**config.mk**
```make
export PLATFORM = asap7
export DESIGN_NAME = param_shift_register
export DESIGN_NICKNAME = d
export VERILOG_FILES = /design/src/rtl/shift_reg_pkg.sv /design/src/rtl/shift_step_unit.sv /design/src/rtl/param_shift_register.sv
export SDC_FILE = /design/constraint.sdc
export NUM_CORES = 1
export LEC_CHECK = 0
export BUFFER_PORTS_ARGS = -buffer_cell BUFx4_ASAP7_75t_R
export CAP_MARGIN = 20
export CORE_UTILIZATION = 30
export CORNER = TC
export CTS_CLUSTER_SIZE = 16
export DETAILED_ROUTE_END_ITERATION = 6
export GPL_ROUTABILITY_DRIVEN = 0
export HOLD_SLACK_MARGIN = 8.0
export PLACE_DENSITY = 0.48
export SYNTH_ARGS = -nofsm -noshare
export SYNTH_HDL_FRONTEND = slang
export SYNTH_SLANG_ARGS = --single-unit
```
**constraint.sdc**
```tcl
# times in ps, capacitances in fF
create_clock -name clk -period 480 [get_ports clk]
set_input_delay 72 -clock clk [delete_from_list [all_inputs] [get_ports clk]]
set_output_delay 72 -clock clk [all_outputs]
set_load 1 [all_outputs]
```
**src/rtl/shift_reg_pkg.sv**
```systemverilog
// Shared constants for the parameterised shift register:
// mode codes, FSM states and a multi-step mode qualifier.
package shift_reg_pkg;

  localparam logic [2:0] MODE_HOLD = 3'b000;
  localparam logic [2:0] MODE_LOAD = 3'b001;
  localparam logic [2:0] MODE_SHL  = 3'b010;
  localparam logic [2:0] MODE_SHR  = 3'b011;
  localparam logic [2:0] MODE_ROL  = 3'b100;
  localparam logic [2:0] MODE_ROR  = 3'b101;
  localparam logic [2:0] MODE_ASR  = 3'b110;
  localparam logic [2:0] MODE_RSVD = 3'b111;

  typedef enum logic {
    IDLE = 1'b0,
    RUN  = 1'b1
  } state_t;

  function automatic logic is_multi(input logic [2:0] m);
    return (m >= MODE_SHL) && (m <= MODE_ASR);
  endfunction

endpackage

```
**src/rtl/shift_step_unit.sv**
```systemverilog
// One step of the shift register: next Q from mode,
// current Q and the two serial inputs.
module shift_step_unit
  import shift_reg_pkg::*;
#(
  parameter int WIDTH = 8
) (
  input  logic [2:0]       mode,
  input  logic [WIDTH-1:0] q,
  input  logic [WIDTH-1:0] d,
  input  logic             si_l,
  input  logic             si_r,
  output logic [WIDTH-1:0] q_next
);

  always_comb begin
    q_next = q;
    unique case (1'b1)
      (mode == MODE_LOAD): q_next = d;
      (mode == MODE_SHL):  q_next = {q[WIDTH-2:0], si_l};
      (mode == MODE_SHR):  q_next = {si_r, q[WIDTH-1:1]};
      (mode == MODE_ROL):  q_next = {q[WIDTH-2:0], q[WIDTH-1]};
      (mode == MODE_ROR):  q_next = {q[0], q[WIDTH-1:1]};
      (mode == MODE_ASR):  q_next = {q[WIDTH-1], q[WIDTH-1:1]};
      default:             q_next = q;
    endcase
  end

endmodule

```
**src/rtl/param_shift_register.sv**
```systemverilog
// Universal shift register with single-step modes and a
// counted multi-step run (FSM, counter, done pulse).
module param_shift_register
  import shift_reg_pkg::*;
#(
  parameter int WIDTH = 8,
  localparam int CNT_W = $clog2(WIDTH + 1)
) (
  input  logic             clk,
  input  logic             reset,
  input  logic [2:0]       M,
  input  logic [WIDTH-1:0] D,
  input  logic             SI_L,
  input  logic             SI_R,
  input  logic [CNT_W-1:0] AMT,
  input  logic             start,
  output logic [WIDTH-1:0] Q,
  output logic             SO_L,
  output logic             SO_R,
  output logic             busy,
  output logic             done
);

  localparam logic [CNT_W-1:0] WMAX = CNT_W'(WIDTH);
  localparam logic [CNT_W-1:0] ONE  = CNT_W'(1);

  state_t           st, st_n;
  logic [CNT_W-1:0] cnt, cnt_n;
  logic [2:0]       mode_q, mode_n;
  logic [WIDTH-1:0] q_n, step_q;
  logic             done_n;
  logic [2:0]       step_mode;
  logic [CNT_W-1:0] k;

  assign k = (AMT > WMAX) ? WMAX : AMT;
  assign step_mode = (st == RUN) ? mode_q : M;

  shift_step_unit #(.WIDTH(WIDTH)) u_step (
    .mode   (step_mode),
    .q      (Q),
    .d      (D),
    .si_l   (SI_L),
    .si_r   (SI_R),
    .q_next (step_q)
  );

  always_comb begin
    st_n   = st;
    cnt_n  = cnt;
    mode_n = mode_q;
    q_n    = Q;
    done_n = 1'b0;
    unique case (st)
      IDLE: begin
        if (start && is_multi(M)) begin
          // Request edge only captures; Q moves from the next edge.
          mode_n = M;
          if (k != '0) begin
            st_n  = RUN;
            cnt_n = k;
          end else begin
            done_n = 1'b1;
          end
        end else begin
          q_n = step_q;
        end
      end
      RUN: begin
        q_n   = step_q;
        cnt_n = cnt - ONE;
        if (cnt == ONE) begin
          st_n   = IDLE;
          done_n = 1'b1;
        end
      end
      default: st_n = IDLE;
    endcase
  end

  always_ff @(posedge clk or negedge reset) begin
    if (!reset) begin
      st     <= IDLE;
      cnt    <= '0;
      mode_q <= MODE_HOLD;
      Q      <= '0;
      done   <= 1'b0;
    end else begin
      st     <= st_n;
      cnt    <= cnt_n;
      mode_q <= mode_n;
      Q      <= q_n;
      done   <= done_n;
    end
  end

  assign busy = (st == RUN);
  assign SO_L = Q[WIDTH-1];
  assign SO_R = Q[0];

endmodule
```
==> results of run 1 <==
worst max-delay path, cell delays in order, from the launching register on:
cell	delay (ps)
DFFASRHQNx1	105
OR2x2	47
AND4x2	45
AO221x1	79
OA31x2	54
metrics by stage:
stage          power (mW)  setup WS (ps)  utilization [%]  cell area [sq um]
2_1_floorplan       0.385            200                -               20.3
3_3_place_gp        0.402            139             38.3               24.1
3_5_place_dp        0.403            134             38.3               24.1
4_1_cts             0.426            128             38.8               24.5
5_1_grt             0.441            119             38.8               24.5
6_report            0.423            131             38.8               24.5
sequential cells by signal, indices dropped and copies added, names as in the netlist:
signal	cells
Q	8
busy	1
cnt	4
done	1
mode_q	3
cells in the final DEF (no fill, tap or decap), types with 4 or more instances in the layout:
| cell | count |
|---|---|
| TIEHIx1 | 17 |
| NOR2x1 | 4 |
| BUFx4 | 31 |
| NAND2x1 | 14 |
| NAND2x2 | 4 |
| AO21x1 | 13 |
| INVx1 | 16 |
| OA222x2 | 6 |
| DFFASRHQNx1 | 17 |
| OA21x2 | 17 |
| AOI211x1 | 4 |
per-layer routing:
metal / share of wire [%] / global-route usage, %
M5: 4.2 / 2.03
M3: 47 / 9.47
M2: 41 / 11.4
M4: 7.5 / 1.42
M7: 0 / 0
M6: 0 / 0
cells in the mapped netlist (2+ instances only):
library cell  instances
BUFx12f               2
OA21x2               17
OA222x2               6
OAI22x1               2
BUFx6f                2
BUFx2                 2
AND3x1                3
NAND2x1              14
AO21x1               13
AO221x1               2
OR2x2                 3
NAND3x1               3
AND2x2                2
AOI22x1               3
NAND2x2               4
AOI21x1               3
INVx1                16
AOI211x1              4
OA211x2               3
NOR2x1                4
XNOR2x2               2
DFFASRHQNx1          17
worst max-delay path by stage:
stage,start,endpoint,slack (ps),cells past startpoint
after global routing,busy$_DFF_PN0_,Q[0]$_DFFE_PN0P_,119,4
after detailed placement,busy$_DFF_PN0_,Q[0]$_DFFE_PN0P_,134,4
after floorplan,busy$_DFF_PN0_,Q[2]$_DFFE_PN0P_,200,9
after CTS,busy$_DFF_PN0_,Q[0]$_DFFE_PN0P_,128,4
after global placement,busy$_DFF_PN0_,Q[0]$_DFFE_PN0P_,139,4
final,busy$_DFF_PN0_,Q[0]$_DFFE_PN0P_,131,4
cells by family (layout without fill, tap and decap cells):
family	count (synthesis)	in the layout
XOR/XNOR	2	2
AND/OR/NAND/NOR	39	39
buffers and inverters	24	53
other	1	17
flip-flops	17	17
adder cells (fa/ha/maj)	1	1
AO/OA/AOI/OAI	56	56
cell type report:
cell class	instances	area share [%]
clock buffers	3	0.894
clock inverters	1	0.358
inverters	17	3.10
multi-input cells	98	46.0
flip-flops and latches	17	26.4
well taps	58	6.92
tie cells	17	3.04
repair buffers	32	13.3
power by group through the flow:
stage | registers (mW) | clock network [mW] | logic, mW
3_5_place_dp | 0.0987 | 0 | 0.305
5_1_grt | 0.0988 | 0.0250 | 0.318
6_report | 0.0970 | 0.0229 | 0.303
3_3_place_gp | 0.0989 | 0 | 0.303
4_1_cts | 0.0974 | 0.0237 | 0.305
2_1_floorplan | 0.0925 | 0 | 0.293
==> results.yml, run 1 <==
yosys:
  synth_warnings: 1
  ys_types: 35
  ys_ff_latch: 17
  ys_top_cells_by_area: "DFFASRHQNx1 (33%), OA21x2 (8.9%), NAND2x1 (6.3%)"
  synth_comb_area_leader: "compound AO/OA/AOI/OAI gates"
  ys_seq_area_share_pct: 33.0
  synth_compound_area_share_pct: 34.8
  synth_top_area_share_pct: 33.0
  async_flop_share_pct: 100
  synth_cells: 140
  synth_xor_area_share_pct: 1.64
  yosysTopAreaCell: "DFFASRHQNx1"
  synthesis.area_sq_um: 19.6
  synth_adder_area_share_pct: 0.671
  synth-simple-area-share_pct: 20.5
  synth_ff_type: "DFFASRHQNx1"
  syn_area_per_cell_sq_um: 0.140
clock_tree:
  cts_hold_buf: 0
  clkLatencyLatePin_ps: 47
  cts_max_level: 1
  post-cts-setup-buffers: 0
  cts_resized: 0
  numCtsBuffers: 3
  clkTransAtPathRegs_ps: 36
  root_buffer: "BUFx2"
  cts_max_path_buffers: 2
  cts_tree: "done"
  clkSinkCount: 17
critical_path:
  r2r_setup_slack_ps: 131
  worstSetupEndpointType: "flip-flop"
  startpoint_type: "flip-flop"
  critical_path_class: "reg -> reg"
  cp_max_fo: 14
  crit_arrival_ps: 379
  rr_endpoint: "Q[0]$_DFFE_PN0P_"
  crit_required_ps: 510
  timing.rr.start: "busy$_DFF_PN0_"
  rr_worst_depth: 4
finish:
  syn_to_final_growth_pct: 25.1
  num-nets-final: 206
  instances_no_fill: 243
  regArea_sq_um: 6.44
  num_antenna_cells: 0
  drive_gt1_share_pct: 42.2
  n_fill_cell: 328
  multi_input_area_sq_um: 11.3
route:
  route.detailed.drc: 0
  dr.pass1.iters: 4
  drtAntennaViolNets: 0
  first_iter_violations: 32
  vias: 1496
  wl_m4_um: 30
  finalWirelength_um: 402
  routed_via_density: 6.16
  drt-m2-wl_um: 165
  dr_wl_m3_um: 188
  wl_per_cell_um: 1.65
floorplanning:
  die_width_um: 10.1
  core-area_sq_um: 63.0
  die_area_sq_um: 101
  die_h_um: 10.1
  start_util_pct: 31.0
  std_cell_rows: 29
  ios: 32
timing:
  rsz0062_at_grt: "no"
  hold_viol_final: 0
  finalCriticalPeriod_ps: 349
  timing.hold.ws_ps: 22.3
  finalMaxSlewViolations: 0
  tns_ps: 0
  setup_viol: 0
  max_freq_mhz: 2870
  tightest_slew_ps: 123
  slew_headroom_pct: 61.7
  finalCritPeriodShare_pct: 72.7
  clock_skew_ps: 4.35
power_and_ir_drop:
  ir_worst_vdd_uv: 3550
  comb_power_share_pct: 71.6
  p_int_uw: 240
  power_frac_seq_pct: 22.9
  power.share.switching_pct: 43.2
  powerDensity_nw_per_um2: 17300
  power_switching_uw: 183
  p_leak_nw: 17.1
  clkPwrFrac_pct: 5.4
flow_run:
  cap_viol_max_count: 0
global_route:
  grt_start_max_net_pins: 18
  grt_pass1_wl_um: 636
  track_usage_pct: 4.97
  grt_pass1_vias: 1405
  grt_overflow: 0
placement:
  post-dp-hpwl_um: 314
  placed_cells: 239
  portBuffers: 31
min_path:
  min_path_type: "in -> async"
run_status:
  status: "completed"
(Power assumes the default switching activity.)
==> inputs of run 2 (changes only) <==
- clock period: 480 -> 357 ps (I/O delays scaled with it)
==> results.yml, run 2 (synthesis results as in run 1) <==
route:
  finalWirelength_um: 408
  first_iter_violations: 28
  routed_via_density: 6.02
  vias: 1475
  route.detailed.drc: 0
  wl_per_cell_um: 1.67
  drtAntennaViolNets: 0
  dr.pass1.iters: 4
timing:
  max_freq_mhz: 3190
  hold_viol_final: 0
  finalCritPeriodShare_pct: 87.7
  setup_viol: 0
  tightest_slew_ps: 102
  finalCriticalPeriod_ps: 313
  slew_headroom_pct: 68.2
  tns_ps: 0
  rsz0062_at_grt: "no"
  finalMaxSlewViolations: 0
  clock_skew_ps: 3.22
global_route:
  grt_start_max_net_pins: 18
  grt_overflow: 0
  track_usage_pct: 5.22
  grt_pass1_wl_um: 675
  grt_pass1_vias: 1433
critical_path:
  critical_path_class: "reg -> reg"
  slowest_delay_ps: 105
  cp_max_fo: 14
  crit_arrival_ps: 344
  crit_required_ps: 388
  path_cells: "OR2x2 -> AND4x2 -> AO221x1 -> BUFx3 -> OA31x2"
  startpoint_type: "flip-flop"
  crit_buf_inv: 1
  slowest_stage: "DFFASRHQNx1"
  crit_family: "flip-flops"
  worstSetupEndpointType: "flip-flop"
clock_tree:
  root_buffer: "BUFx2"
  clkTransAtPathRegs_ps: 33
  cts_max_level: 1
  cts_tree: "done"
  clkLatencyLatePin_ps: 46
  clkSinkCount: 17
  numCtsBuffers: 3
  cts_resized: 0
  cts_max_path_buffers: 2
  post-cts-setup-buffers: 0
floorplanning:
  die_area_sq_um: 101
  die_h_um: 10.1
  ios: 32
  std_cell_rows: 29
  die_width_um: 10.1
  start_util_pct: 31.0
  core-area_sq_um: 63.0
finish:
  num_antenna_cells: 0
  mostFrequentLayoutCells: "BUFx4 (31), DFFASRHQNx1 (17), TIEHIx1 (17), OA21x2 (17), INVx1 (16)"
  syn_to_final_growth_pct: 26.5
  largest_register_ffs: 8
  largest-register: "Q"
  layout_commonest_cell: "BUFx4"
  num-nets-final: 208
  reg_top3: "Q x8, cnt x4, mode_q x3"
  n_fill_cell: 349
  design_area_sq_um: 24.7
  drive_gt1_share_pct: 42.8
min_path:
  min_path_type: "in -> async"
power_and_ir_drop:
  p_leak_nw: 17.5
  powerDensity_nw_per_um2: 23500
  ir_worst_vdd_uv: 3460
run_status:
  status: "completed"
placement:
  portBuffers: 31
  post-dp-hpwl_um: 321
  dpl_cell_area_sq_um: 24.2
flow_run:
  cap_viol_max_count: 0
[run 2: cell count changes in the layout (fill, tap and decap cells not counted)]
cell,before,now
BUFx10,0,1
INVx4,1,0
BUFx3,1,2
BUFx2,3,4
[run 2: worst reg2reg max path, delay by kind of cell, from the launching register on]
family	cells	stage delay, ps
AO/OA/AOI/OAI	2	68
buffers and inverters	1	34
flip-flops	1	105
AND/OR/NAND/NOR	2	93
[run 2: final timing paths]
path / from / end / slack (ps) / depth (start not counted)
hold reg to reg: cnt[3]$_DFFE_PN0P_ / cnt[3]$_DFFE_PN0P_ / 62 / 1
setup / recovery: busy$_DFF_PN0_ / Q[0]$_DFFE_PN0P_ / 44 / 5
hold / removal: reset / Q[5]$_DFFE_PN0P_ / 22 / 2
max in group asynchronous: reset / mode_q[1]$_DFFE_PN0P_ / 317 / 2
min in group clk: M[0] / mode_q[0]$_DFFE_PN0P_ / 36 / 2
setup reg to reg: busy$_DFF_PN0_ / Q[0]$_DFFE_PN0P_ / 44 / 5
[run 2: cell type report]
type	count	area [sq um]	area share (%)
timing repair buffer	34	3.41	13.8
tie	17	0.744	3.01
multi-input combinational	98	11.3	45.5
inverter	17	0.758	3.07
clock buffer	4	0.423	1.71
sequential	17	6.44	26.1
tap	58	1.69	6.84
[run 2: routing by layer]
metal	track usage, %	part of all wire [%]	wire length (um)
M2	12.6	42	170
M3	9.51	46	187
M4	1.58	7.6	31
M5	1.90	4.4	18
M6	0	0	0
M7	0	0	0
[run 2: report_power, final]
part | switching, mW | leakage [nW] | internal [mW]
Clock | 0.0194 | 0.512 | 0.0204
Combinational | 0.195 | 13.8 | 0.215
Sequential | 0.0291 | 3.16 | 0.102
Total | 0.244 | 17.5 | 0.337
[run 2: per-stage QoR]
step,instances,setup WS [ps],util (%),hold slack (ps),total power [mW]
4_1_cts,245,42.2,39.3,21.3,0.587
6_report,245,43.9,39.3,22.0,0.581
3_3_place_gp,240,50.5,38.5,63.1,0.545
2_1_floorplan,156,77.4,-,32.4,0.518
3_5_place_dp,240,49.1,38.5,62.9,0.547
5_1_grt,245,28.5,39.3,19.7,0.609
[run 2: what timing repair did]
action                                  CTS  global route
endpoints found under the setup margin    0             0
hold buffers                              1             0
hold endpoints to repair                 14             0
==> inputs of run 3 (changes only) <==
- CORE_ASPECT_RATIO: default -> 1.5
==> results.yml, run 3 (synthesis results as in run 1) <==
global_route:
  grt_overflow: 0
  grt_pass1_vias: 1433
  grt_start_max_net_pins: 18
  grt_pass1_wl_um: 685
  track_usage_pct: 5.18
finish:
  num_antenna_cells: 0
  layout_commonest_cell: "BUFx4"
  mostFrequentLayoutCells: "BUFx4 (31), DFFASRHQNx1 (17), TIEHIx1 (17), OA21x2 (17), INVx1 (16)"
  num-nets-final: 207
  drive_gt1_share_pct: 42.5
  instances_no_fill: 258
  largest-register: "Q"
  reg_top3: "Q x8, cnt x4, mode_q x3"
  largest_register_ffs: 8
  syn_to_final_growth_pct: 27.4
floorplanning:
  die_area_sq_um: 102
  start_util_pct: 30.8
  core-area_sq_um: 63.5
  die_h_um: 11.9
  std_cell_rows: 36
  ios: 32
  die_width_um: 8.59
clock_tree:
  clkTransAtPathRegs_ps: 32
  post-cts-setup-buffers: 0
  cts_hold_buf: 1
  numCtsBuffers: 3
  cts_tree: "done"
  cts_max_level: 1
  clkLatencyLatePin_ps: 45
  cts_resized: 0
  clkSinkCount: 17
  cts_max_path_buffers: 2
  root_buffer: "BUFx2"
critical_path:
  startpoint_type: "flip-flop"
  worstSetupEndpointType: "flip-flop"
  crit_arrival_ps: 375
  crit_buf_inv: 0
  timing.rr.start: "busy$_DFF_PN0_"
  slowest_delay_ps: 104
  cp_max_fo: 14
  r2r_setup_slack_ps: 15
  crit_required_ps: 389
  startpoint: "busy$_DFF_PN0_"
  path_cells: "OR2x2 -> AND4x2 -> AO221x1 -> OA31x2"
  slowest_stage: "DFFASRHQNx1"
  critical_path_class: "reg -> reg"
  rr_endpoint: "Q[0]$_DFFE_PN0P_"
  rr_worst_depth: 4
  crit_family: "compound AO/OA/AOI/OAI gates"
timing:
  tightest_slew_ps: 122
  finalCriticalPeriod_ps: 342
  finalCritPeriodShare_pct: 95.9
  finalMaxSlewViolations: 0
  rsz0062_at_grt: "no"
  clock_skew_ps: 3.36
  setup_viol: 0
  max_freq_mhz: 2920
  hold_viol_final: 0
  tns_ps: 0
  slew_headroom_pct: 62.0
route:
  wl_m4_um: 25
  vias: 1501
  dr_wl_m3_um: 216
  drt-m2-wl_um: 160
  routed_via_density: 5.82
  dr.pass1.iters: 3
  first_iter_violations: 31
  finalWirelength_um: 416
  route.detailed.drc: 0
  wl_per_cell_um: 1.61
  top_layer: "M5"
  drtAntennaViolNets: 0
power_and_ir_drop:
  powerDensity_nw_per_um2: 22900
  p_leak_nw: 17.1
  ir_worst_vdd_uv: 4630
flow_run:
  cap_viol_max_count: 0
min_path:
  min_path_type: "in -> async"
placement:
  post-dp-hpwl_um: 336
  placed_cells: 253
  portBuffers: 31
run_status:
  status: "completed"
-- run 3: cell count changes in the layout (fill, tap and decap cells not counted) --
cell,previous run,this run
BUFx10,1,0
BUFx3,2,1
BUFx2,4,5
-- run 3: per-layer routing --
metal | global-route usage [%] | vias up
M1 | - | 579
M7 | 0 | -
M2 | 10.9 | 834
M6 | 0 | 0
M4 | 1.42 | 13
M5 | 1.62 | 0
M3 | 11.2 | 75
-- run 3: where the power goes --
part	internal, mW	total [mW]	switching [mW]
Sequential	0.102	0.131	0.0297
Combinational	0.211	0.409	0.197
Clock	0.0115	0.0303	0.0189
Total	0.324	0.570	0.246
-- run 3: how the worst max path moves through the flow --
stage,end,cells past startpoint
after global routing,Q[0]$_DFFE_PN0P_,4
after CTS,Q[0]$_DFFE_PN0P_,4
after floorplan,Q[2]$_DFFE_PN0P_,9
final,Q[0]$_DFFE_PN0P_,4
after global placement,Q[0]$_DFFE_PN0P_,4
after detailed placement,Q[0]$_DFFE_PN0P_,4
-- run 3: layout make-up --
class / instances / area [sq um]
fillers: 330 / 38.6
multi-input cells: 98 / 11.3
flip-flops and latches: 17 / 6.44
repair buffers: 33 / 3.32
well taps: 72 / 2.10
inverters: 17 / 0.758
tie cells: 17 / 0.744
clock buffers: 4 / 0.292
-- run 3: metrics by stage --
step / instance area [sq um] / hold WS, ps / worst slack (ps) / utilization [%] / power (mW)
5_1_grt: 24.9 / 23.3 / 3.24 / 39.2 / 0.596
6_report: 24.9 / 22.8 / 14.8 / 39.2 / 0.570
4_1_cts: 24.9 / 22.6 / 13.4 / 39.2 / 0.573
3_5_place_dp: 24.6 / 63.3 / 15.8 / 38.7 / 0.543
3_3_place_gp: 24.6 / 63.2 / 17.4 / 38.7 / 0.540
2_1_floorplan: 20.3 / 32.4 / 77.4 / - / 0.518
